This design was run with modified .lib files in place of the original ASAP7 PDK's. Gate delays, capacitances and power were changed (see the excerpt below), so these are not the results of the original ASAP7. The PDK's .lef, .gds and wire RC files are unchanged.

## config.mk

```make
export PLATFORM = asap7
export DESIGN_NAME = ps2_host_tx_flat
export DESIGN_NICKNAME = d
export VERILOG_FILES = /design/src/rtl/ps2_host_tx_if.sv /design/src/rtl/ps2_host_tx.sv /design/src/flat_wrapper.sv
export SDC_FILE = /design/constraint.sdc
export NUM_CORES = 1
export LEC_CHECK = 0
export BC_NLDM_LIB_FILES = /design/modified/asap7sc7p5t_AO_RVT_FF_nldm_211120.lib /design/modified/asap7sc7p5t_INVBUF_RVT_FF_nldm_220122.lib /design/modified/asap7sc7p5t_OA_RVT_FF_nldm_211120.lib /design/modified/asap7sc7p5t_SIMPLE_RVT_FF_nldm_211120.lib /design/modified/asap7sc7p5t_SEQ_RVT_FF_nldm_220123.lib
export BUFFER_PORTS_ARGS = -buffer_cell BUFx2_ASAP7_75t_R
export CORE_UTILIZATION = 45
export CORNER = BC
export DETAILED_ROUTE_END_ITERATION = 16
export GPL_TIMING_DRIVEN = 0
export PLACE_DENSITY = 0.76
export SKIP_CTS_REPAIR_TIMING = 1
export SLEW_MARGIN = 0
export SYNTH_ARGS = -nofsm -noshare
export SYNTH_HDL_FRONTEND = slang
export SYNTH_SLANG_ARGS = --single-unit
```

## constraint.sdc

```tcl
# times in ps, capacitances in fF
create_clock -name clk -period 395 [get_ports clk]
set_clock_uncertainty 10 [all_clocks]
set_input_delay 79 -clock clk [delete_from_list [all_inputs] [get_ports clk]]
set_output_delay 79 -clock clk [all_outputs]
set_load 2 [all_outputs]
```

## src/rtl/ps2_host_tx_if.sv

```systemverilog
// ps2_host_tx_if: byte request handshake and
// completion status for the PS/2 host transmitter.
interface ps2_host_tx_if;
  logic [7:0] tx_data;
  logic       tx_valid;
  logic       tx_ready;
  logic       tx_busy;
  logic       tx_done;
  logic       tx_error;

  modport master (
    output tx_data,
    output tx_valid,
    input  tx_ready,
    input  tx_busy,
    input  tx_done,
    input  tx_error
  );

  modport slave (
    input  tx_data,
    input  tx_valid,
    output tx_ready,
    output tx_busy,
    output tx_done,
    output tx_error
  );
endinterface

```

## src/rtl/ps2_host_tx.sv

```systemverilog
// ps2_host_tx: host-to-device PS/2 command sender.
// Inhibit, request-to-send, 11 device clocks, ACK.
module ps2_host_tx #(
  parameter int unsigned INHIBIT_CYCLES = 10000,
  parameter int unsigned REQ_CYCLES     = 200,
  parameter int unsigned TIMEOUT_CYCLES = 2000000
) (
  input  logic clk,
  input  logic reset_n,
  input  logic ps2_clk_in,
  input  logic ps2_data_in,
  output logic ps2_clk_oe,
  output logic ps2_data_oe,
  ps2_host_tx_if.slave tx
);

  localparam int unsigned PH_MAX =
    (INHIBIT_CYCLES > REQ_CYCLES) ?
    INHIBIT_CYCLES : REQ_CYCLES;
  localparam int PW = $clog2(PH_MAX + 1);
  localparam int TW = $clog2(TIMEOUT_CYCLES + 1);

  localparam logic [PW-1:0] INH_LAST =
    PW'(INHIBIT_CYCLES - 1);
  localparam logic [PW-1:0] REQ_LAST =
    PW'(REQ_CYCLES - 1);
  localparam logic [TW-1:0] TO_LAST =
    TW'(TIMEOUT_CYCLES - 1);

  typedef enum logic [2:0] {
    S_IDLE,
    S_INHIBIT,
    S_REQ,
    S_SEND,
    S_WAIT,
    S_DONE
  } state_t;

  state_t state_q, state_n;

  logic [PW-1:0] ph_q, ph_n;
  logic [TW-1:0] to_q, to_n;
  logic [3:0]    bit_q, bit_n;
  logic [7:0]    byte_q, byte_n;
  logic          par_q, par_n;
  logic          nack_q, nack_n;
  logic          data_oe_n;

  logic clk_s1, clk_s2, clk_p;
  logic dat_s1, dat_s2;
  logic clk_fall;
  logic timeout;

  logic clk_oe_q, data_oe_q;
  logic ready_q, busy_q;
  logic done_q, err_q;

  assign clk_fall = clk_p & ~clk_s2;
  assign timeout  = (to_q == TO_LAST);

  assign ps2_clk_oe  = clk_oe_q;
  assign ps2_data_oe = data_oe_q;
  assign tx.tx_ready = ready_q;
  assign tx.tx_busy  = busy_q;
  assign tx.tx_done  = done_q;
  assign tx.tx_error = err_q;

  // Bring both pins into clk; idle lines are high.
  always_ff @(posedge clk or negedge reset_n) begin
    if (!reset_n) begin
      clk_s1 <= 1'b1;
      clk_s2 <= 1'b1;
      clk_p  <= 1'b1;
      dat_s1 <= 1'b1;
      dat_s2 <= 1'b1;
    end else begin
      clk_s1 <= ps2_clk_in;
      clk_s2 <= clk_s1;
      clk_p  <= clk_s2;
      dat_s1 <= ps2_data_in;
      dat_s2 <= dat_s1;
    end
  end

  // FSM state, counters and latched frame.
  always_ff @(posedge clk or negedge reset_n) begin
    if (!reset_n) begin
      state_q <= S_IDLE;
      ph_q    <= '0;
      to_q    <= '0;
      bit_q   <= '0;
      byte_q  <= '0;
      par_q   <= 1'b0;
      nack_q  <= 1'b0;
    end else begin
      state_q <= state_n;
      ph_q    <= ph_n;
      to_q    <= to_n;
      bit_q   <= bit_n;
      byte_q  <= byte_n;
      par_q   <= par_n;
      nack_q  <= nack_n;
    end
  end

  // Next state, counters and next data drive.
  always_comb begin
    state_n   = state_q;
    ph_n      = ph_q;
    to_n      = to_q;
    bit_n     = bit_q;
    byte_n    = byte_q;
    par_n     = par_q;
    nack_n    = nack_q;
    data_oe_n = data_oe_q;

    unique case (state_q)
      S_IDLE: begin
        data_oe_n = 1'b0;
        if (tx.tx_valid) begin
          byte_n  = tx.tx_data;
          par_n   = ~^tx.tx_data;
          bit_n   = '0;
          ph_n    = '0;
          nack_n  = 1'b0;
          state_n = S_INHIBIT;
        end
      end

      S_INHIBIT: begin
        if (ph_q == INH_LAST) begin
          ph_n      = '0;
          data_oe_n = 1'b1;
          state_n   = S_REQ;
        end else begin
          ph_n = ph_q + 1'b1;
        end
      end

      S_REQ: begin
        if (ph_q == REQ_LAST) begin
          ph_n    = '0;
          to_n    = '0;
          state_n = S_SEND;
        end else begin
          ph_n = ph_q + 1'b1;
        end
      end

      S_SEND: begin
        if (timeout) begin
          nack_n    = 1'b1;
          data_oe_n = 1'b0;
          state_n   = S_DONE;
        end else begin
          to_n = to_q + 1'b1;
          if (clk_fall) begin
            if (bit_q == 4'd10) begin
              nack_n    = dat_s2;
              data_oe_n = 1'b0;
              state_n   = S_WAIT;
            end else begin
              bit_n = bit_q + 4'd1;
              unique case (1'b1)
                (bit_q < 4'd8):
                  data_oe_n = ~byte_q[bit_q[2:0]];
                (bit_q == 4'd8):
                  data_oe_n = ~par_q;
                default:
                  data_oe_n = 1'b0;
              endcase
            end
          end
        end
      end

      S_WAIT: begin
        data_oe_n = 1'b0;
        if (timeout) begin
          nack_n  = 1'b1;
          state_n = S_DONE;
        end else begin
          to_n = to_q + 1'b1;
          if (clk_s2 && dat_s2)
            state_n = S_DONE;
        end
      end

      S_DONE: begin
        data_oe_n = 1'b0;
        state_n   = S_IDLE;
      end

      default: begin
        data_oe_n = 1'b0;
        state_n   = S_IDLE;
      end
    endcase
  end

  // Registered pin enables and handshake status.
  always_ff @(posedge clk or negedge reset_n) begin
    if (!reset_n) begin
      clk_oe_q  <= 1'b0;
      data_oe_q <= 1'b0;
      ready_q   <= 1'b1;
      busy_q    <= 1'b0;
      done_q    <= 1'b0;
      err_q     <= 1'b0;
    end else begin
      clk_oe_q  <= (state_n == S_INHIBIT) ||
                   (state_n == S_REQ);
      data_oe_q <= data_oe_n;
      ready_q   <= (state_n == S_IDLE);
      busy_q    <= (state_n != S_IDLE);
      done_q    <= (state_n == S_DONE);
      err_q     <= (state_n == S_DONE) && nack_n;
    end
  end

endmodule

```

## src/flat_wrapper.sv

```systemverilog
// flat-port wrapper written by rule: the top's interface ports become plain ports
module ps2_host_tx_flat 
#(
  parameter int unsigned INHIBIT_CYCLES = 10000,
  parameter int unsigned REQ_CYCLES     = 200,
  parameter int unsigned TIMEOUT_CYCLES = 2000000
)
  (clk, reset_n, ps2_clk_in, ps2_data_in, ps2_clk_oe, ps2_data_oe, tx_tx_data, tx_tx_valid, tx_tx_ready, tx_tx_busy, tx_tx_done, tx_tx_error);
  ps2_host_tx_if tx_i ();
  input  logic clk;
  input  logic reset_n;
  input  logic ps2_clk_in;
  input  logic ps2_data_in;
  output logic ps2_clk_oe;
  output logic ps2_data_oe;
  input wire logic [$bits(tx_i.tx_data)-1:0] tx_tx_data;
  input wire logic [$bits(tx_i.tx_valid)-1:0] tx_tx_valid;
  output wire logic [$bits(tx_i.tx_ready)-1:0] tx_tx_ready;
  output wire logic [$bits(tx_i.tx_busy)-1:0] tx_tx_busy;
  output wire logic [$bits(tx_i.tx_done)-1:0] tx_tx_done;
  output wire logic [$bits(tx_i.tx_error)-1:0] tx_tx_error;
  assign tx_i.tx_data = tx_tx_data;
  assign tx_i.tx_valid = tx_tx_valid;
  assign tx_tx_ready = tx_i.tx_ready;
  assign tx_tx_busy = tx_i.tx_busy;
  assign tx_tx_done = tx_i.tx_done;
  assign tx_tx_error = tx_i.tx_error;
  ps2_host_tx #(.INHIBIT_CYCLES(INHIBIT_CYCLES), .REQ_CYCLES(REQ_CYCLES), .TIMEOUT_CYCLES(TIMEOUT_CYCLES)) u_core (.clk(clk), .reset_n(reset_n), .ps2_clk_in(ps2_clk_in), .ps2_data_in(ps2_data_in), .ps2_clk_oe(ps2_clk_oe), .ps2_data_oe(ps2_data_oe), .tx(tx_i));
endmodule
```

## asap7_excerpts/config.mk

```make
# Excerpt of asap7/config.mk
# The design's config.mk overrides what is set with ?=.
export DONT_USE_CELLS          = *x1p*_ASAP7* *xp*_ASAP7*
export DONT_USE_CELLS          += SDF* ICG*
export MIN_ROUTING_LAYER       ?= M2
export MIN_CLK_ROUTING_LAYER   ?= M4
export MAX_ROUTING_LAYER       ?= M7
```

## asap7_excerpts/tech.lef

```lef
# Excerpt of asap7/lef/asap7_tech_1x_201209.lef
LAYER M2
  TYPE ROUTING ;
  DIRECTION HORIZONTAL ;
  WIDTH 0.018 ;
  PITCH 0.045 0.036 ;
END M2
LAYER M3
  TYPE ROUTING ;
  DIRECTION VERTICAL ;
  PITCH 0.036 ;
  WIDTH 0.018 ;
END M3
LAYER M4
  TYPE ROUTING ;
  DIRECTION HORIZONTAL ;
  PITCH 0.048 ;
  WIDTH 0.024 ;
END M4
LAYER M5
  TYPE ROUTING ;
  DIRECTION VERTICAL ;
  PITCH 0.048 ;
  WIDTH 0.024 ;
END M5
LAYER M6
  TYPE ROUTING ;
  DIRECTION HORIZONTAL ;
  PITCH 0.064 ;
  WIDTH 0.032 ;
END M6
LAYER M7
  TYPE ROUTING ;
  DIRECTION VERTICAL ;
  PITCH 0.064 ;
  WIDTH 0.032 ;
  TYPE ROUTING ;
  DIRECTION VERTICAL ;
END M7
# Excerpt of asap7/lef/asap7sc7p5t_28_R_1x_220121a.lef
SITE asap7sc7p5t
  CLASS CORE ;
  SIZE 0.054 BY 0.270 ;
END asap7sc7p5t
```

## asap7_excerpts/setRC.tcl

```tcl
# Excerpt of asap7/setRC.tcl
# kohm/um and fF/um, for estimates until the routed wires are extracted.
set_layer_rc -layer M2 -resistance 4.62311E-02 -capacitance 1.84542E-01
set_layer_rc -layer M3 -resistance 3.63251E-02 -capacitance 1.53955E-01
set_layer_rc -layer M4 -resistance 2.03083E-02 -capacitance 1.89434E-01
set_layer_rc -layer M5 -resistance 1.93005E-02 -capacitance 1.71593E-01
set_layer_rc -layer M6 -resistance 1.18619E-02 -capacitance 1.76146E-01
set_layer_rc -layer M7 -resistance 1.25311E-02 -capacitance 1.47030E-01
set_wire_rc -signal -resistance 3.23151E-02 -capacitance 1.73323E-01
set_wire_rc -clock -resistance 5.13971E-02 -capacitance 1.44549E-01
```

## asap7_excerpts/modified/cells.lib

```liberty
/* Modified .lib (not the original ASAP7 values) */
/* Excerpt of the modified library that the flow read. Cells: for some kinds of gate, the type with
   the most instances after synthesis of run 1. Some cells of the worst setup path after layout of
   run 1 are included. Delay tables are given for some arcs of that path, cut to the rows and
   columns near its slews and loads. The other tables are samples, cut to their first index points.
   All files have the units and conditions of the first. Other cells, attributes and tables are
   omitted. */
/* /design/modified/asap7sc7p5t_AO_RVT_FF_nldm_211120.lib (modified) */
library (asap7sc7p5t_AO_RVT_FF_nldm_211120) {
  delay_model : table_lookup;
  capacitive_load_unit (1,ff);
  leakage_power_unit : "1pW";
  time_unit : "1ps";
  voltage_unit : "1V";
  input_threshold_pct_fall : 50;
  input_threshold_pct_rise : 50;
  nom_voltage : 0.77;
  output_threshold_pct_fall : 50;
  output_threshold_pct_rise : 50;
  slew_lower_threshold_pct_fall : 10;
  slew_lower_threshold_pct_rise : 10;
  slew_upper_threshold_pct_fall : 90;
  slew_upper_threshold_pct_rise : 90;
  lu_table_template (delay_template_7x7_x1) {
    variable_1 : input_net_transition;
    variable_2 : total_output_net_capacitance;
  }
  cell (AO21x1_ASAP7_75t_R) {
    area : 0.08748;
    leakage_power () {
      value : 133.685;
    }
    pin (Y) {
      direction : output;
      function : "(A1 * A2) + (B)";
      timing () {
        related_pin : "A1";
        timing_sense : positive_unate;
        timing_type : combinational;
        cell_rise (delay_template_7x7_x1) {
          index_1 ("5, 10, 20");
          index_2 ("0.72, 1.44, 2.88");
          values ( \
            "18.5813, 22.0092, 28.149", \
            "19.9044, 23.3378, 29.4695", \
            "22.0949, 25.5912, 31.7881" \
          );
        }
      }
    }
    pin (A1) {
      direction : input;
      capacitance : 0.489806;
      rise_capacitance : 0.489806;
      fall_capacitance : 0.483162;
    }
    pin (A2) {
      direction : input;
      capacitance : 0.500997;
      rise_capacitance : 0.500997;
      fall_capacitance : 0.500861;
    }
    pin (B) {
      direction : input;
      capacitance : 0.501226;
      rise_capacitance : 0.495186;
      fall_capacitance : 0.501226;
    }
  }
}
/* /design/modified/asap7sc7p5t_INVBUF_RVT_FF_nldm_220122.lib (modified) */
library (asap7sc7p5t_INVBUF_RVT_FF_nldm_211120) {
  lu_table_template (delay_template_7x7_x1) {
    variable_1 : input_net_transition;
    variable_2 : total_output_net_capacitance;
  }
  cell (BUFx2_ASAP7_75t_R) {
    area : 0.0729;
    leakage_power () {
      value : 187.004;
    }
    pin (Y) {
      direction : output;
      function : "A";
    }
    pin (A) {
      direction : input;
      capacitance : 0.582812;
      rise_capacitance : 0.582812;
      fall_capacitance : 0.582473;
    }
  }
  cell (BUFx3_ASAP7_75t_R) {
    area : 0.08748;
    pin (Y) {
      direction : output;
      function : "A";
      timing () {
        related_pin : "A";
        timing_sense : positive_unate;
        timing_type : combinational;
        cell_rise (delay_template_7x7_x1) {
          index_1 ("5, 10, 20, 40");
          index_2 ("5.76, 11.52");
          values ( \
            "16.1685, 21.4832", \
            "17.6644, 22.9715", \
            "20.3944, 25.6585", \
            "24.0605, 29.4169" \
          );
        }
      }
    }
    pin (A) {
      direction : input;
      capacitance : 0.700448;
      rise_capacitance : 0.7003;
      fall_capacitance : 0.700448;
    }
  }
  cell (INVx1_ASAP7_75t_R) {
    area : 0.04374;
    leakage_power () {
      value : 51.5336;
    }
    pin (Y) {
      direction : output;
      function : "!A";
      timing () {
        related_pin : "A";
        timing_sense : negative_unate;
        timing_type : combinational;
        cell_rise (delay_template_7x7_x1) {
          index_1 ("5, 10");
          index_2 ("0.72, 1.44, 2.88");
          values ( \
            "5.14806, 7.10554, 10.9386", \
            "6.61307, 8.77241, 12.5882" \
          );
        }
      }
    }
    pin (A) {
      direction : input;
      capacitance : 0.471764;
      rise_capacitance : 0.471738;
      fall_capacitance : 0.471764;
    }
  }
}
/* /design/modified/asap7sc7p5t_OA_RVT_FF_nldm_211120.lib (modified) */
library (asap7sc7p5t_OA_RVT_FF_nldm_211120) {
  lu_table_template (delay_template_7x7_x1) {
    variable_1 : input_net_transition;
    variable_2 : total_output_net_capacitance;
  }
  power_lut_template (power_template_7x7_x1) {
    variable_1 : input_transition_time;
    variable_2 : total_output_net_capacitance;
  }
  cell (OA21x2_ASAP7_75t_R) {
    area : 0.10206;
    pin (Y) {
      direction : output;
      function : "(A1 * B) + (A2 * B)";
      timing () {
        related_pin : "A1";
        timing_sense : positive_unate;
        timing_type : combinational;
        cell_rise (delay_template_7x7_x1) {
          index_1 ("5, 10, 20, 40");
          index_2 ("1.44, 2.88");
          values ( \
            "16.8847, 19.6166", \
            "18.4624, 21.195", \
            "21.4873, 24.1917", \
            "25.9208, 28.6929" \
          );
        }
      }
    }
    pin (A1) {
      direction : input;
      capacitance : 0.500869;
      rise_capacitance : 0.494197;
      fall_capacitance : 0.500869;
    }
    pin (A2) {
      direction : input;
      capacitance : 0.525277;
      rise_capacitance : 0.525277;
      fall_capacitance : 0.525221;
    }
    pin (B) {
      direction : input;
      capacitance : 0.51542;
      rise_capacitance : 0.51542;
      fall_capacitance : 0.509694;
    }
  }
  cell (OAI21x1_ASAP7_75t_R) {
    area : 0.11664;
    leakage_power () {
      value : 99.8163;
    }
    pin (Y) {
      direction : output;
      function : "(!A1 * !A2) + (!B)";
      internal_power () {
        related_pin : "B";
        when : "(!A1 * A2)";
        rise_power (power_template_7x7_x1) {
          index_1 ("5, 10");
          index_2 ("0.72, 1.44, 2.88");
          values ( \
            "0.381081, 0.38845, 0.398698", \
            "0.372253, 0.3767, 0.386095" \
          );
        }
      }
    }
    pin (A1) {
      direction : input;
      capacitance : 1.00376;
      rise_capacitance : 1.00376;
      fall_capacitance : 0.992185;
    }
    pin (A2) {
      direction : input;
      capacitance : 0.873925;
      rise_capacitance : 0.872864;
      fall_capacitance : 0.873925;
    }
    pin (B) {
      direction : input;
      capacitance : 1.1169;
      rise_capacitance : 1.1164;
      fall_capacitance : 1.1169;
    }
  }
}
/* /design/modified/asap7sc7p5t_SIMPLE_RVT_FF_nldm_211120.lib (modified) */
library (asap7sc7p5t_SIMPLE_RVT_FF_nldm_250407) {
  lu_table_template (delay_template_7x7) {
    variable_1 : input_net_transition;
    variable_2 : total_output_net_capacitance;
  }
  power_lut_template (power_template_7x7) {
    variable_1 : input_transition_time;
    variable_2 : total_output_net_capacitance;
  }
  cell (AND2x2_ASAP7_75t_R) {
    area : 0.08748;
    cell_leakage_power : 128.859;
    leakage_power () {
      value : 128.859;
    }
    pin (Y) {
      direction : output;
      function : "(A * B)";
    }
    pin (A) {
      direction : input;
      capacitance : 0.435456;
      rise_capacitance : 0.435456;
      fall_capacitance : 0.426762;
    }
    pin (B) {
      direction : input;
      capacitance : 0.444298;
      rise_capacitance : 0.443627;
      fall_capacitance : 0.444298;
    }
  }
  cell (AND4x1_ASAP7_75t_R) {
    area : 0.10206;
    pin (Y) {
      direction : output;
      function : "(A * B * C * D)";
      timing () {
        related_pin : "A";
        timing_sense : positive_unate;
        timing_type : combinational;
        cell_rise (delay_template_7x7) {
          index_1 ("40, 80");
          index_2 ("1.44, 2.88");
          values ( \
            "41.5841, 48.5727", \
            "49.3468, 56.195" \
          );
        }
      }
    }
    pin (A) {
      direction : input;
      capacitance : 0.506344;
      rise_capacitance : 0.505419;
      fall_capacitance : 0.506344;
    }
    pin (B) {
      direction : input;
      capacitance : 0.472671;
      rise_capacitance : 0.472671;
      fall_capacitance : 0.464553;
    }
    pin (C) {
      direction : input;
      capacitance : 0.471325;
      rise_capacitance : 0.471325;
      fall_capacitance : 0.462487;
    }
    pin (D) {
      direction : input;
      capacitance : 0.485143;
      rise_capacitance : 0.485143;
      fall_capacitance : 0.475743;
    }
  }
  cell (NAND2x1_ASAP7_75t_R) {
    area : 0.08748;
    cell_leakage_power : 139.474;
    leakage_power () {
      value : 139.474;
    }
    pin (Y) {
      direction : output;
      function : "(!A) + (!B)";
      timing () {
        related_pin : "A";
        timing_sense : negative_unate;
        timing_type : combinational;
        cell_rise (delay_template_7x7) {
          index_1 ("5, 10");
          index_2 ("0.72, 1.44");
          values ( \
            "11.3998, 14.3431", \
            "13.8092, 16.7701" \
          );
        }
      }
    }
    pin (A) {
      direction : input;
      capacitance : 1.04661;
      rise_capacitance : 1.04661;
      fall_capacitance : 1.01395;
    }
    pin (B) {
      direction : input;
      capacitance : 1.04813;
      rise_capacitance : 1.04657;
      fall_capacitance : 1.04813;
    }
  }
  cell (NOR2x1_ASAP7_75t_R) {
    area : 0.08748;
    cell_leakage_power : 82.5712;
    leakage_power () {
      value : 82.5712;
    }
    pin (Y) {
      direction : output;
      function : "(!A * !B)";
    }
    pin (A) {
      direction : input;
      capacitance : 0.81708;
      rise_capacitance : 0.789563;
      fall_capacitance : 0.81708;
    }
    pin (B) {
      direction : input;
      capacitance : 0.828143;
      rise_capacitance : 0.828143;
      fall_capacitance : 0.826673;
    }
  }
  cell (NOR3x2_ASAP7_75t_R) {
    area : 0.2916;
    pin (Y) {
      direction : output;
      function : "(!A * !B * !C)";
      timing () {
        related_pin : "C";
        timing_sense : negative_unate;
        timing_type : combinational;
        cell_rise (delay_template_7x7) {
          index_1 ("5, 10, 20");
          index_2 ("2.88, 5.76, 11.52");
          values ( \
            "18.4836, 25.0041, 37.8984", \
            "20.4357, 26.9826, 39.8919", \
            "23.3294, 30.2287, 43.1926" \
          );
        }
      }
    }
    pin (A) {
      direction : input;
      capacitance : 2.17535;
      rise_capacitance : 2.17535;
      fall_capacitance : 2.16746;
    }
    pin (B) {
      direction : input;
      capacitance : 2.12658;
      rise_capacitance : 2.05222;
      fall_capacitance : 2.12658;
    }
    pin (C) {
      direction : input;
      capacitance : 1.97391;
      rise_capacitance : 1.89369;
      fall_capacitance : 1.97391;
    }
  }
  cell (OR3x1_ASAP7_75t_R) {
    area : 0.08748;
    cell_leakage_power : 163.815;
    leakage_power () {
      value : 163.815;
    }
    pin (Y) {
      direction : output;
      function : "(A) + (B) + (C)";
      internal_power () {
        related_pin : "C";
        rise_power (power_template_7x7) {
          index_1 ("5, 10");
          index_2 ("0.72, 1.44, 2.88");
          values ( \
            "0.173489, 0.179166, 0.183826", \
            "0.16917, 0.173684, 0.179031" \
          );
        }
      }
    }
    pin (A) {
      direction : input;
      capacitance : 0.568715;
      rise_capacitance : 0.568715;
      fall_capacitance : 0.567646;
    }
    pin (B) {
      direction : input;
      capacitance : 0.533473;
      rise_capacitance : 0.52327;
      fall_capacitance : 0.533473;
    }
    pin (C) {
      direction : input;
      capacitance : 0.562253;
      rise_capacitance : 0.550852;
      fall_capacitance : 0.562253;
    }
  }
  cell (OR5x1_ASAP7_75t_R) {
    area : 0.11664;
    pin (Y) {
      direction : output;
      function : "(A) + (B) + (C) + (D) + (E)";
      timing () {
        related_pin : "A";
        timing_sense : positive_unate;
        timing_type : combinational;
        cell_fall (delay_template_7x7) {
          index_1 ("40, 80");
          index_2 ("0.72, 1.44");
          values ( \
            "37.9905, 41.6822", \
            "46.5446, 50.1283" \
          );
        }
      }
    }
    pin (A) {
      direction : input;
      capacitance : 0.493586;
      rise_capacitance : 0.493586;
      fall_capacitance : 0.491929;
    }
    pin (B) {
      direction : input;
      capacitance : 0.454556;
      rise_capacitance : 0.444643;
      fall_capacitance : 0.454556;
    }
    pin (C) {
      direction : input;
      capacitance : 0.452812;
      rise_capacitance : 0.442418;
      fall_capacitance : 0.452812;
    }
    pin (D) {
      direction : input;
      capacitance : 0.453166;
      rise_capacitance : 0.441964;
      fall_capacitance : 0.453166;
    }
    pin (E) {
      direction : input;
      capacitance : 0.488635;
      rise_capacitance : 0.47672;
      fall_capacitance : 0.488635;
    }
  }
  cell (TIEHIx1_ASAP7_75t_R) {
    area : 0.04374;
    cell_leakage_power : 1.04646;
    leakage_power () {
      value : 1.04646;
    }
    pin (H) {
      direction : output;
      function : "1";
    }
  }
  cell (XNOR2x2_ASAP7_75t_R) {
    area : 0.16038;
    cell_leakage_power : 240.809;
    leakage_power () {
      value : 240.809;
    }
    pin (Y) {
      direction : output;
      function : "(A * B) + (!A * !B)";
      timing () {
        related_pin : "A";
        timing_sense : non_unate;
        timing_type : combinational;
        cell_rise (delay_template_7x7) {
          index_1 ("5, 10");
          index_2 ("1.44, 2.88");
          values ( \
            "23.8456, 26.4531", \
            "25.1743, 27.788" \
          );
        }
      }
    }
    pin (A) {
      direction : input;
      capacitance : 0.844147;
      rise_capacitance : 0.839147;
      fall_capacitance : 0.844147;
    }
    pin (B) {
      direction : input;
      capacitance : 0.791185;
      rise_capacitance : 0.791185;
      fall_capacitance : 0.716209;
    }
  }
}
/* /design/modified/asap7sc7p5t_SEQ_RVT_FF_nldm_220123.lib (modified) */
library (asap7sc7p5t_SEQ_RVT_FF_nldm_220123) {
  lu_table_template (delay_template_7x7) {
    variable_1 : input_net_transition;
    variable_2 : total_output_net_capacitance;
  }
  power_lut_template (passive_power_template_7x1) {
    variable_1 : input_transition_time;
  }
  cell (DFFASRHQNx1_ASAP7_75t_R) {
    area : 0.37908;
    leakage_power () {
      value : 282.193;
    }
    pin (QN) {
      direction : output;
      function : "IQN";
      timing () {
        related_pin : "CLK";
        timing_sense : non_unate;
        timing_type : rising_edge;
        cell_fall (delay_template_7x7) {
          index_1 ("10, 20");
          index_2 ("2.88, 5.76, 11.52");
          values ( \
            "82.5836, 99.0516, 125.617", \
            "87.3795, 103.848, 130.409" \
          );
        }
      }
    }
    pin (CLK) {
      direction : input;
      capacitance : 0.342143;
      rise_capacitance : 0.342143;
      fall_capacitance : 0.342011;
      internal_power () {
        when : "(!D * !RESETN * !SETN * !QN)";
        rise_power (passive_power_template_7x1) {
          index_1 ("5, 10, 20");
          values ( \
            "0.18063, 0.178016, 0.175485" \
          );
        }
      }
    }
    pin (D) {
      direction : input;
      capacitance : 0.423932;
      rise_capacitance : 0.423932;
      fall_capacitance : 0.421947;
    }
    pin (RESETN) {
      direction : input;
      capacitance : 0.545978;
      rise_capacitance : 0.545978;
      fall_capacitance : 0.544206;
    }
    pin (SETN) {
      direction : input;
      capacitance : 0.791833;
      rise_capacitance : 0.790235;
      fall_capacitance : 0.791833;
    }
    ff (IQN,IQNN) {
      clear : "!SETN";
      clocked_on : "CLK";
      next_state : "!D";
      preset : "!RESETN";
    }
  }
}
```

(results with the modified .lib)
-- Yosys cells after proc, flatten, opt, wreduce, memory -nomap -nowiden
Cells that the tools add are included.
- bits in registers: 63
- latch bits: 0
- RAM bits: 0
- memory bits (read-only): 0
- input port bits: 13
- output and inout bits: 6
- logic and storage cells: 99
- memories kept: 0
- add/subtract/negate cells: 3
- $mul: 0
- divide/modulo/power cells: 0
- order comparisons: 2
- equality and inequality tests: 20
- shifts and indexed selects: 0
- mux-type cells: 35
- bitwise gates (word level): 5
- reductions and logical operators: 16
- operators with widths (kind ; count):
    2-to-1 mux 14 bit ; 3
    2-to-1 mux 21 bit ; 2
    case mux 14 bit (3 select lines) ; 1
    case mux 21 bit (2 select lines) ; 1
    2-to-1 mux 3 bit ; 8
    adder 21 x 1 -> 21 bit (second input constant) ; 1
    equality test 21 bit (second input constant) ; 1
    2-to-1 mux 4 bit ; 4
    case mux 3 bit (5 select lines) ; 1
    adder 14 x 1 -> 14 bit (second input constant) ; 1
    equality test 14 bit (second input constant) ; 1
    equality test 14 x 8 -> 1 bit (second input constant) ; 1
    2-to-1 mux 1 bit ; 10
    equality test 3 x 2 -> 1 bit (second input constant) ; 3
    equality test 4 bit (second input constant) ; 2
    inequality test 2 bit (second input constant) ; 4
    case mux 4 bit (2 select lines) ; 1
    XNOR reduction 8 bit ; 1
    equality test 3 x 1 -> 1 bit (second input constant) ; 2
    equality test 3 bit (second input constant) ; 2
    logical NOT 3 bit ; 2
    inequality test 2 x 1 -> 1 bit (second input constant) ; 3
    case mux 1 bit (3 select lines) ; 2
    AND reduction 3 bit ; 2
    15 further kinds ; 22

-- Longest topological paths before layout
Gate-level depths: netlist of run 1.
- word-level depth: 8
- gate-level depth with buffers: 10
- gate-level depth less buffers: 6

-- Worst setup path after synthesis of run 1
No wires, ideal clock.
- path kind: register to register
- start: register u_core.to_q[0]
- end: register u_core.to_q[11]
- setup time: 24.8 ps
- data arrival time: 313.6 ps
- required time: 360.2 ps
- path slack: 46.6 ps
- cell stages (with the launch flop): 11
- path buffers: 5
- period minus slack after synthesis: 348.4 ps
- cells stage by stage: DFFASRHQNx1 > OR5x1 > BUFx6f > NOR3x2 > AND4x1 > BUFx6f > OA21x2 > BUFx3 > BUFx3 > OA211x2 > BUFx2
- word-level cells in the longest chain between the ends: 3
- elaborated cells between the ends (all ways): 6
- classes of those cells: 1 x add/sub; 2 x eq/ne; 2 x mux; 1 x reduce/logical
- RTL lines (what ; line ; text):
    start: declaration ; ps2_host_tx.sv:42 ; logic [TW-1:0] to_q, to_n;
    start signal: assignment ; ps2_host_tx.sv:98 ; to_q <= to_n;
    adder 21 x 1 -> 21 bit / equality test 21 bit (equally long branches) ; ps2_host_tx.sv:156, ps2_host_tx.sv:183, ps2_host_tx.sv:59 ;
    2-to-1 mux 21 bit / inequality test 2 bit (equally long branches) ; -- ;
    case mux 21 bit (2 select lines) / AND reduction 3 bit (equally long branches) ; -- ;
Several ways; a longest one is shown, not always the timed one. The select of a mux whose other input is x is not followed.
A chain may end at the register's enable or synchronous reset.

-- Final worst setup path of run 1
- start: register u_core.to_q[0]
- end: register u_core.to_q[6]
Same word-level chain as after synthesis.

-- Use of the excerpt's cells after synthesis of run 1
- instances and area (cell type ; count ; area (µm²)):
    DFFASRHQNx1 ; 63 ; 23.882
    INVx1 ; 36 ; 1.575
    OR3x1 ; 25 ; 2.187
    NOR2x1 ; 21 ; 1.837
    AO21x1 ; 20 ; 1.750
    OAI21x1 ; 19 ; 2.216
    AND2x2 ; 19 ; 1.662
    NAND2x1 ; 19 ; 1.662
    BUFx2 ; 18 ; 1.312
    XNOR2x2 ; 13 ; 2.085
    AND4x1 ; 9 ; 0.919
    OA21x2 ; 9 ; 0.919
    OR5x1 ; 3 ; 0.350
    BUFx3 ; 3 ; 0.262
    NOR3x2 ; 1 ; 0.292
    TIEHIx1 ; 1 ; 0.044
    other types (15) ; 79 ; 9.258
    total ; 358 ; 52.211

-- Cell delays on the worst setup path of the routed design of run 1
Extracted parasitics: loads include the wires, and delays are computed at the effective capacitance, not at the whole load.
- path kind: register to register
- launch clock arrival: 43.9 ps
- arcs (cell type ; timing arc ; edge in and out ; wire delay to the input (ps) ; slew at the input (ps) ; load capacitance (fF) ; arc delay (ps) ; output arrival (ps)):
    DFFASRHQNx1 ; CLK to QN ; rise to fall ; 0.0 ; 13.3 ; 4.44 ; 92.9 ; 136.8
    OR5x1 ; A to Y ; fall to fall ; 0.3 ; 61.7 ; 1.39 ; 45.9 ; 183.0
    BUFx6f ; A to Y ; fall to fall ; 0.1 ; 17.8 ; 7.72 ; 18.0 ; 201.1
    NOR3x2 ; C to Y ; fall to rise ; 0.8 ; 11.1 ; 2.93 ; 20.7 ; 222.7
    AND4x1 ; A to Y ; rise to rise ; 0.3 ; 43.4 ; 1.60 ; 43.0 ; 266.0
    BUFx6f ; A to Y ; rise to rise ; 0.2 ; 23.0 ; 7.30 ; 17.9 ; 284.0
    OA21x2 ; A1 to Y ; rise to rise ; 0.4 ; 11.7 ; 1.39 ; 18.9 ; 303.3
    BUFx3 ; A to Y ; rise to rise ; 0.1 ; 9.9 ; 9.40 ; 20.3 ; 323.7
    BUFx3 ; A to Y ; rise to rise ; 1.3 ; 23.4 ; 7.32 ; 22.0 ; 347.0
    OA21x2 ; A1 to Y ; rise to rise ; 1.2 ; 19.1 ; 0.69 ; 19.8 ; 368.0
    OA21x2 ; A1 to Y ; rise to rise ; 0.1 ; 7.1 ; 0.49 ; 15.7 ; 383.8
- data arrival time: 383.8 ps
- required time: 408.0 ps
- path slack: 24.2 ps

(results with the modified .lib)
==> summary.txt, run 1 <==
Final layout
  – Layout area overhead: 15.1%
  – Final #Nets: 462
  – Fin cells: 532
  – Layout fillers: 584
  – Most frequent cells in the layout: DFFASRHQNx1 (63), TIEHIx1 (63), INVx1 (37)
  – Design area: 60.1 µm²
  – Proportion of layout cells with a drive suffix above 1: 0.295
  – Inserted Diodes: 0
  – Multi-input gate area: 24.7 µm²
  – Final Core Density: 0.534
  – Register area: 23.9 µm²

Clock network
  – Total CTS buffers: 9
  – CTS H-tree lvls: 3
  – Root Driver: BUFx4
  – CTS Buffer Depth: 2
  – Worst-Skew Late Latency: 45 ps
  – Clk slew on worst S/H paths: 14 ps
  – TritonCTS clock tree: built
  – Clk sinks: 63

STA
  – Pins Over Slew Limit: 0
  – Tmin final: 371 ps
  – Count of final setup violators: 0
  – Final worst slack: 24.2 ps
  – Final Hold Vio Count: 0
  – Worst slew pin tran: 154 ps
  – Final period utilization: 0.939
  – Rel. slew slack: 0.518
  – Fmax: 2700 MHz
  – RSZ-0062 raised after global routing: no
  – TNS Setup: 0 ps

Power
  – Sw Share: 0.398
  – Leak pwr: 49.8 nW
  – Register share of total power: 0.377
  – Pwr dens: 5820 nW/µm²
  – Switching power total: 139 µW
  – P_int: 211 µW
  – Clk pwr share: 0.341
  – Comb power frac: 0.283
  – VDD IR max: 1.45 mV

Drt
  – DRC Markers: 0
  – DR WL M3: 421 µm
  – First-pass DRT Iterations: 4
  – Routed WL per cell: 1.56 µm
  – WL M4: 50 µm
  – DR iter-0 viols: 124
  – M2 Wirelength: 334 µm
  – Routed Antenna Nets: 0
  – Total vias in the final route: 3439
  – Via density: 6.46
  – Wirelength, routed: 828 µm
  – Top sig layer: M5

Synthesis
  – Gate Count Post-Synth: 358
  – Seq/Total Area, Yosys: 0.457
  – FFs w/ async S/R, synth: 1.00
  – Synth unique cells: 31
  – Synthesized area: 52.2 µm²
  – Syn Area/Cell: 0.146 µm²
  – Top_reg_cell synth: DFFASRHQNx1
  – Yosys reg bits: 63
  – Syn. warnings: 1

Global routing
  – Congestion Overflow GR: 0
  – First-pass GRT wire length: 1440 µm
  – Overall routing resource usage: 0.0664
  – Vias in the first global route: 3220
  – Largest net degree at the start of global routing: 64

Hold path
  – Worst Hold Launch: ps2_data_in
  – Hold crit path type: in -> reg
  – Min-Delay Path Depth: 1
  – Worst Hold End: u_core.dat_s1$_DFF_PN1_

Floorplanning
  – Initial Utilization: 0.464
  – Chip height: 12.8 µm
  – I/O pin count: 19
  – Die ar.: 163 µm²
  – Core area: 113 µm²
  – Die X: 12.8 µm
  – Row count: 39

Placed design
  – DP Area: 58.5 µm²
  – Final HPWL DP: 604 µm
  – PortBufs: 18
  – Worst slack, placed: 30.2 ps
  – GPL Wtd Cong: 0.513
  – Placed cell count: 516

Worst setup path
  – Family with the most delay on the worst path: simple AND/OR/NAND/NOR gates
  – Critical Path Fanout Max: 10
  – Reg2reg end: u_core.to_q[6]$_DFFE_PN0P_
  – Critical path class: reg -> reg
  – Worst EP arrival: 384 ps
  – CP max-delay cell: DFFASRHQNx1
  – Register-to-Register Setup Slack: 24 ps
  – R2r worst-path depth: 10
  – Worst path required time: 408 ps
  – Worst Path Buf+Inv: 4
  – R2r startpoint: u_core.to_q[0]$_DFFE_PN0P_
  – Most used cell, CP: OA21x2
  – Crit start category: flop
  – CP peak stage delay: 93 ps
  – Worst Setup End Kind: flop
  – CP cell instances: OR5x1 > BUFx6f > NOR3x2 > AND4x1 > BUFx6f > OA21x2 > BUFx3 > BUFx3 > OA21x2 > OA21x2

Run
  – Max Cap Viol: 0

Status
  – Status: complete, no violations
## synthesized netlist by cell type, types with 2 or more instances
library cell	n	area share
XOR2x2	5	0.015
BUFx2	18	0.025
AND2x2	19	0.032
NOR3x1	4	0.012
OAI21x1	19	0.042
NAND2x1	19	0.032
AND3x1	15	0.025
AOI21x1	6	0.013
DFFASRHQNx1	63	0.46
OA211x2	18	0.040
OAI22x1	2	0.0056
OA33x2	2	0.0056
INVx1	36	0.030
OR4x1	8	0.016
OR3x1	25	0.042
BUFx3	3	0.0050
OR5x1	3	0.0067
AND4x1	9	0.018
BUFx6f	3	0.0084
OR2x2	8	0.013
NOR2x1	21	0.035
AO21x1	20	0.034
AO221x1	2	0.0056
OA21x2	9	0.018
XNOR2x2	13	0.040
AND5x1	3	0.0067
## worst register-to-register path: cells and delay by family (launching register included)
family,cells,stage delay [ps]
DFF,1,93
AOI/OAI and AO/OA,3,56
buffers and inverters,4,80
and+or+nand+nor,3,111
## routing by layer
| metal | up-vias | global-route usage |
|---|---|---|
| M5 | 0 | 0.0231 |
| M3 | 116 | 0.133 |
| M7 | - | 0 |
| M1 | 1344 | - |
| M6 | 0 | 0 |
| M4 | 21 | 0.0189 |
| M2 | 1958 | 0.152 |
## state kept, by name (all words and copies together), names as in the netlist, 3 cells and up
signal / count
u_core.byte_q: 8
u_core.bit_q: 4
u_core.ph_q: 14
u_core.state_q: 3
u_core.to_q: 21
## logic make-up after synthesis
kind of cell / synth area share
flops: 0.457
xor+xnor: 0.0553
simple gates: 0.247
compound gates: 0.171
other cells: 0.000838
buf+inv: 0.0687
## worst max path at each step
| stage | start | to | slack, ps | cells after the start |
|---|---|---|---|---|
| 6_report | u_core.to_q[0]$_DFFE_PN0P_ | u_core.to_q[6]$_DFFE_PN0P_ | 24 | 10 |
| 2_1_floorplan | u_core.to_q[0]$_DFFE_PN0P_ | u_core.to_q[11]$_DFFE_PN0P_ | 47 | 10 |
| 5_1_grt | u_core.to_q[0]$_DFFE_PN0P_ | u_core.to_q[11]$_DFFE_PN0P_ | 16 | 10 |
| 3_5_place_dp | u_core.to_q[0]$_DFFE_PN0P_ | u_core.to_q[11]$_DFFE_PN0P_ | 30 | 10 |
| 4_1_cts | u_core.to_q[0]$_DFFE_PN0P_ | u_core.to_q[11]$_DFFE_PN0P_ | 26 | 10 |
| 3_3_place_gp | u_core.to_q[0]$_DFFE_PN0P_ | u_core.to_q[11]$_DFFE_PN0P_ | 32 | 10 |
## metrics by stage
step | hold slack, ps | power, mW
floorplan | 24.9 | 0.215
global placement | 37.9 | 0.231
detailed placement | 38.9 | 0.233
CTS | 11.6 | 0.353
global route | 9.92 | 0.369
finish | 12.6 | 0.350
## power groups by stage
stage          logic (mW)  clock network (mW)  registers [mW]
2_1_floorplan      0.0844                   0           0.131
3_3_place_gp       0.0975                   0           0.133
3_5_place_dp       0.0987                   0           0.134
4_1_cts            0.0992               0.122           0.132
5_1_grt             0.105               0.130           0.134
6_report           0.0989               0.119           0.132
## cell type report
class / count / area share
flip-flops and latches: 63 / 0.397
clock inverters: 4 / 0.00510
multi-input cells: 234 / 0.411
repair buffers: 18 / 0.0218
clock buffers: 12 / 0.0211
plain buffers: 24 / 0.0335
tie cells: 63 / 0.0459
well taps: 78 / 0.0379
inverters: 36 / 0.0262
Power figures use the tool's default switching activity.
==> run 2: changes to the inputs <==
--- a/config.mk
+++ b/config.mk
@@ -7,11 +7,11 @@
 export LEC_CHECK = 0
 export BC_NLDM_LIB_FILES = /design/modified/asap7sc7p5t_AO_RVT_FF_nldm_211120.lib /design/modified/asap7sc7p5t_INVBUF_RVT_FF_nldm_220122.lib /design/modified/asap7sc7p5t_OA_RVT_FF_nldm_211120.lib /design/modified/asap7sc7p5t_SIMPLE_RVT_FF_nldm_211120.lib /design/modified/asap7sc7p5t_SEQ_RVT_FF_nldm_220123.lib
 export BUFFER_PORTS_ARGS = -buffer_cell BUFx2_ASAP7_75t_R
-export CORE_UTILIZATION = 45
+export CORE_UTILIZATION = 55
 export CORNER = BC
 export DETAILED_ROUTE_END_ITERATION = 16
 export GPL_TIMING_DRIVEN = 0
-export PLACE_DENSITY = 0.76
+export PLACE_DENSITY = 0.87
 export SKIP_CTS_REPAIR_TIMING = 1
 export SLEW_MARGIN = 0
 export SYNTH_ARGS = -nofsm -noshare
(results with the modified .lib)
==> summary.txt, run 2 (synthesis results as in run 1) <==
Status
  – Status: complete, no violations

STA
  – RSZ-0062 raised after global routing: no
  – Count of final setup violators: 0 (unchanged)
  – Final Hold Vio Count: 0 (unchanged)
  – Worst slew pin tran: 161 ps (+6.75 ps)
  – Final period utilization: 0.946 (+0.00689)
  – TNS Setup: 0 ps (unchanged)
  – Pins Over Slew Limit: 0 (unchanged)
  – Fmax: 2680 MHz (-0.73%)
  – Tmin final: 374 ps (+2.72 ps)
  – Rel. slew slack: 0.497 (-0.0211)

Power
  – Leak pwr: 49.2 nW (-1.3%)
  – Comb power frac: 0.300 (+0.017)
  – Sw Share: 0.405 (+0.00643)
  – VDD IR max: 1.38 mV (-4.8%)
  – Switching power total: 134 µW (-3.6%)
  – Clk pwr share: 0.303 (-0.038)
  – P_int: 198 µW (-6.1%)
  – Pwr dens: 5580 nW/µm² (-4.3%)
  – Register share of total power: 0.396 (+0.019)

Drt
  – DRC Markers: 0 (unchanged)
  – Routed Antenna Nets: 0 (unchanged)
  – Via density: 6.73 (+4.2%)
  – DR iter-0 viols: 110 (-11%)
  – First-pass DRT Iterations: 4 (unchanged)
  – Total vias in the final route: 3529 (+2.6%)
  – Wirelength, routed: 841 µm (+1.6%)
  – Routed WL per cell: 1.60 µm (+3.1%)

Floorplanning
  – I/O pin count: 19 (unchanged)
  – Chip height: 11.7 µm (-8.0%)
  – Core area: 91.3 µm² (-19%)
  – Row count: 35 (-10%)
  – Initial Utilization: 0.572 (+0.108)
  – Die ar.: 138 µm² (-15%)
  – Die X: 11.7 µm (-8.0%)

Clock network
  – CTS Buffer Depth: 2 (unchanged)
  – Worst-Skew Late Latency: 43 ps (-2 ps)
  – Total CTS buffers: 9 (unchanged)
  – Root Driver: BUFx2
  – Clk slew on worst S/H paths: 18 ps (+4 ps)
  – Clk sinks: 63 (unchanged)
  – TritonCTS clock tree: built
  – CTS H-tree lvls: 3 (unchanged)

Final layout
  – Register area: 23.9 µm² (unchanged)
  – Largest register FFs: 21 (unchanged)
  – Proportion of layout cells with a drive suffix above 1: 0.295 (unchanged)
  – Top reg by flops: u_core.to_q
  – Final #Nets: 462 (unchanged)
  – Inserted Diodes: 0 (unchanged)
  – Biggest regs: u_core.to_q x21, u_core.ph_q x14, u_core.byte_q x8
  – Multi-input gate area: 24.7 µm² (unchanged)
  – Most frequent cells in the layout: DFFASRHQNx1 (63), TIEHIx1 (63), BUFx2 (45)
  – Layout area overhead: 14.0%
  – Layout fillers: 477 (-18%)
  – Final Core Density: 0.652 (+0.118)

Global routing
  – Largest net degree at the start of global routing: 64 (unchanged)
  – Overall routing resource usage: 0.0796 (+0.0132)
  – First-pass GRT wire length: 1430 µm (-0.21%)
  – Congestion Overflow GR: 0 (unchanged)
  – Vias in the first global route: 3278 (+1.8%)

Worst setup path
  – Critical path origin: u_core.to_q[0]$_DFFE_PN0P_
  – CP max-delay cell: DFFASRHQNx1
  – Register-to-Register Setup Slack: 21 ps (-3 ps)
  – Critical Path Fanout Max: 10 (unchanged)
  – R2r worst-path depth: 10 (unchanged)
  – Crit start category: flop
  – Reg2reg end: u_core.to_q[2]$_DFFE_PN0P_
  – R2r startpoint: u_core.to_q[0]$_DFFE_PN0P_
  – CP peak stage delay: 96 ps (+3 ps)
  – Worst Setup End Kind: flop
  – CP cell instances: OR5x1 > BUFx6f > NOR3x2 > AND4x1 > BUFx6f > OA21x2 > BUFx3 > BUFx3 > OA211x2 > BUFx2
  – Critical path class: reg -> reg
  – Worst path required time: 407 ps (about the same)
  – Worst EP arrival: 386 ps (+2 ps)

Placed design
  – PortBufs: 18 (unchanged)
  – Final HPWL DP: 619 µm (+2.6%)
  – GPL Wtd Cong: 0.532 (+3.9%)

Hold path
  – Worst Hold End: u_core.clk_s1$_DFF_PN1_
  – Hold crit path type: in -> reg
  – Worst Hold Launch: ps2_clk_in
  – Min-Delay Path Depth: 1 (unchanged)

Run
  – Max Cap Viol: 0 (unchanged)
## run 2: worst max-delay path: cells and delay by family, from the launching register on
family / cells / cell delay, ps
simple gates: 3 / 110
flops: 1 / 96
buf+inv: 5 / 92
compound gates: 2 / 42
## run 2: worst max-delay path by stage
stage                                   to  slack [ps]  depth (start not counted)
2_1_floorplan  u_core.to_q[11]$_DFFE_PN0P_          47                         10
3_3_place_gp   u_core.to_q[11]$_DFFE_PN0P_          32                         10
3_5_place_dp    u_core.to_q[6]$_DFFE_PN0P_          29                         10
4_1_cts         u_core.to_q[2]$_DFFE_PN0P_          24                         10
5_1_grt         u_core.to_q[2]$_DFFE_PN0P_          14                         10
6_report        u_core.to_q[2]$_DFFE_PN0P_          21                         10
## run 2: area by class of cell
type                    count  share of cell area
multi-input cells         234               0.415
flip-flops and latches     63               0.401
tie cells                  63              0.0463
well taps                  70              0.0343
plain buffers              24              0.0338
inverters                  36              0.0264
repair buffers             18              0.0220
clock buffers              14              0.0193
clock inverters             2             0.00196
## run 2: power groups by stage
stage	clock [mW]	combinational (mW)	sequential, mW
after global placement	0	0.0972	0.133
after floorplan	0	0.0844	0.131
after detailed placement	0	0.0989	0.134
final	0.101	0.0997	0.132
after CTS	0.102	0.0995	0.132
after global routing	0.110	0.106	0.134
## run 2: layer usage
metal	global-route usage	up-vias	wire length [µm]	share of wire
M3	0.171	202	450	0.54
M2	0.170	1965	295	0.35
M7	0	-	0	0
M4	0.0222	18	77	0.092
M1	-	1344	-	-
M6	0	0	0	0
M5	0.0248	0	18	0.021
## run 2: per-stage QoR
step	power, mW	hold slack (ps)	instances	instance area [µm²]	setup slack, ps
detailed placement	0.233	39.7	508	58.3	29.1
global placement	0.230	37.8	508	58.3	32.2
floorplan	0.215	24.9	420	54.9	46.6
global route	0.350	8.27	524	59.5	13.7
CTS	0.333	12.7	524	59.5	23.7
finish	0.332	13.6	524	59.5	21.5
==> run 3: changes to the inputs <==
==> constraint.sdc (replaced) <==
# times in ps, capacitances in fF
create_clock -name clk -period 395 [get_ports clk]
set_clock_uncertainty 10 [all_clocks]
set_input_delay 19.75 -clock clk [delete_from_list [all_inputs] [get_ports clk]]
set_output_delay 19.75 -clock clk [all_outputs]
set_load 2 [all_outputs]
(results with the modified .lib)
==> summary.txt, run 3 (synthesis results as in run 1) <==
Final layout
  – Register area: 23.9 µm² (unchanged)
  – Layout fillers: 429 (-10%)
  – Final #Nets: 502 (+8.7%)
  – Top reg by flops: u_core.to_q
  – Biggest regs: u_core.to_q x21, u_core.ph_q x14, u_core.byte_q x8
  – Largest register FFs: 21 (unchanged)
  – Layout area overhead: 19.6%
  – Inserted Diodes: 0 (unchanged)
  – Most frequent cells in the layout: BUFx2 (85), DFFASRHQNx1 (63), TIEHIx1 (63)
  – Most common cell after layout, fill and taps aside: BUFx2
  – Fin cells: 564 (+7.6%)
  – Proportion of layout cells with a drive suffix above 1: 0.352 (+0.0571)
  – Multi-input gate area: 24.7 µm² (unchanged)

Global routing
  – Overall routing resource usage: 0.0796 (unchanged)
  – Vias in the first global route: 3278 (unchanged)
  – Congestion Overflow GR: 0 (unchanged)
  – Largest net degree at the start of global routing: 64 (unchanged)
  – First-pass GRT wire length: 1430 µm (unchanged)

STA
  – Final Hold Vio Count: 0 (unchanged)
  – RSZ-0062 raised after global routing: no
  – Count of final setup violators: 0 (unchanged)
  – Pins Over Slew Limit: 0 (unchanged)
  – Final period utilization: 0.945 (about the same)
  – Tmin final: 373 ps (-0.192 ps)
  – Fmax: 2680 MHz (about the same)
  – Rel. slew slack: 0.521 (+0.0243)
  – Worst slew pin tran: 153 ps (-7.78 ps)
  – TNS Setup: 0 ps (unchanged)
  – WHS: 5.68 ps (-7.90 ps)

Floorplanning
  – Die ar.: 138 µm² (unchanged)
  – Row count: 35 (unchanged)
  – Initial Utilization: 0.572 (unchanged)
  – Die X: 11.7 µm (unchanged)
  – I/O pin count: 19 (unchanged)
  – Chip height: 11.7 µm (unchanged)
  – Core area: 91.3 µm² (unchanged)

Clock network
  – Worst-Skew Late Latency: 43 ps (about the same)
  – CTS Buffer Depth: 2 (unchanged)
  – Total CTS buffers: 9 (unchanged)
  – Root Driver: BUFx2
  – Clk sinks: 63 (unchanged)
  – Clk slew on worst S/H paths: 19 ps (about the same)
  – CTS H-tree lvls: 3 (unchanged)
  – TritonCTS clock tree: built

Worst setup path
  – CP peak stage delay: 96 ps (about the same)
  – Critical Path Fanout Max: 10 (unchanged)
  – Family with the most delay on the worst path: simple AND/OR/NAND/NOR gates
  – Worst EP arrival: 386 ps (about the same)
  – CP max-delay cell: DFFASRHQNx1
  – Worst Path Buf+Inv: 5 (unchanged)
  – Worst Setup End Kind: flop
  – Worst path required time: 407 ps (about the same)
  – Critical path class: reg -> reg
  – CP cell instances: OR5x1 > BUFx6f > NOR3x2 > AND4x1 > BUFx6f > OA21x2 > BUFx3 > BUFx3 > OA211x2 > BUFx2
  – Crit start category: flop

Drt
  – Routed WL per cell: 1.73 µm (+7.7%)
  – Routed Antenna Nets: 0 (unchanged)
  – Total vias in the final route: 3776 (+7.0%)
  – Via density: 6.70 (-0.59%)
  – DR iter-0 viols: 122 (+11%)
  – Wirelength, routed: 975 µm (+16%)
  – DRC Markers: 0 (unchanged)
  – First-pass DRT Iterations: 4 (unchanged)

Power
  – Pwr dens: 5630 nW/µm² (+1.0%)
  – Leak pwr: 52.9 nW (+7.6%)
  – VDD IR max: 1.44 mV (+4.8%)

Placed design
  – Final HPWL DP: 619 µm (unchanged)
  – PortBufs: 18 (unchanged)
  – Placed cell count: 508 (unchanged)
  – GPL Wtd Cong: 0.532 (unchanged)

Hold path
  – Hold crit path type: in -> async

Run
  – Max Cap Viol: 0 (unchanged)

Status
  – Status: complete, no violations
## run 3: cell count changes in the layout (fill, tap and decap cells not counted), sizes merged
cell / delta
BUF: +40
## run 3: path summary, 6_finish.rpt
kind                                                  from  depth (start not counted)  slack, ps                     endpoint
max in group asynchronous                          reset_n                          6        306  u_core.to_q[18]$_DFFE_PN0P_
min in group clk                               tx_tx_valid                          4         12   u_core.ph_q[2]$_DFFE_PN0P_
worst min register to register     u_core.dat_s1$_DFF_PN1_                          1         38      u_core.dat_s2$_DFF_PN1_
worst max-delay path            u_core.to_q[0]$_DFFE_PN0P_                         10         22   u_core.to_q[2]$_DFFE_PN0P_
worst max register to register  u_core.to_q[0]$_DFFE_PN0P_                         10         22   u_core.to_q[2]$_DFFE_PN0P_
worst min-delay path                               reset_n                          6          6      u_core.dat_s1$_DFF_PN1_
## run 3: final cells by class
cell class                 count  area share
multi-input combinational    234       0.395
sequential                    63       0.382
timing repair buffer          58      0.0677
tie                           63      0.0441
tap                           70      0.0327
buffer                        24      0.0322
inverter                      36      0.0252
clock buffer                  14      0.0184
clock inverter                 2     0.00187
## run 3: report_power, final
part	switching, mW	leakage [nW]	total, mW	internal [mW]
sequential	0.0254	9.88	0.133	0.108
clock	0.0679	1.74	0.102	0.0343
combinational	0.0526	41.3	0.116	0.0639
## run 3: routing by layer
layer  vias to the layer above  track usage  routed length [µm]
M1                        1424            -                   -
M3                         236        0.171                 551
M5                           0       0.0248                  20
M7                           -            0                   0
M4                          21       0.0222                  83
M6                           0            0                   0
M2                        2095        0.170                 319
## run 3: through the flow
| step | total power [mW] | instance area, µm² | setup WS [ps] | util |
|---|---|---|---|---|
| finish | 0.352 | 62.5 | 21.7 | 0.684 |
| detailed placement | 0.233 | 58.3 | 29.1 | 0.638 |
| CTS | 0.333 | 59.5 | 23.7 | 0.652 |
| floorplan | 0.215 | 54.9 | 46.6 | - |
| global route | 0.368 | 62.5 | 13.7 | 0.684 |
| global placement | 0.230 | 58.3 | 32.2 | 0.638 |
## run 3: worst register-to-register path, stage by stage (launching register included)
cell	delay, ps
DFFASRHQNx1	96
OR5x1	47
BUFx6f	19
NOR3x2	21
AND4x1	43
BUFx6f	18
OA21x2	19
BUFx3	21
BUFx3	23
OA211x2	24
BUFx2	13
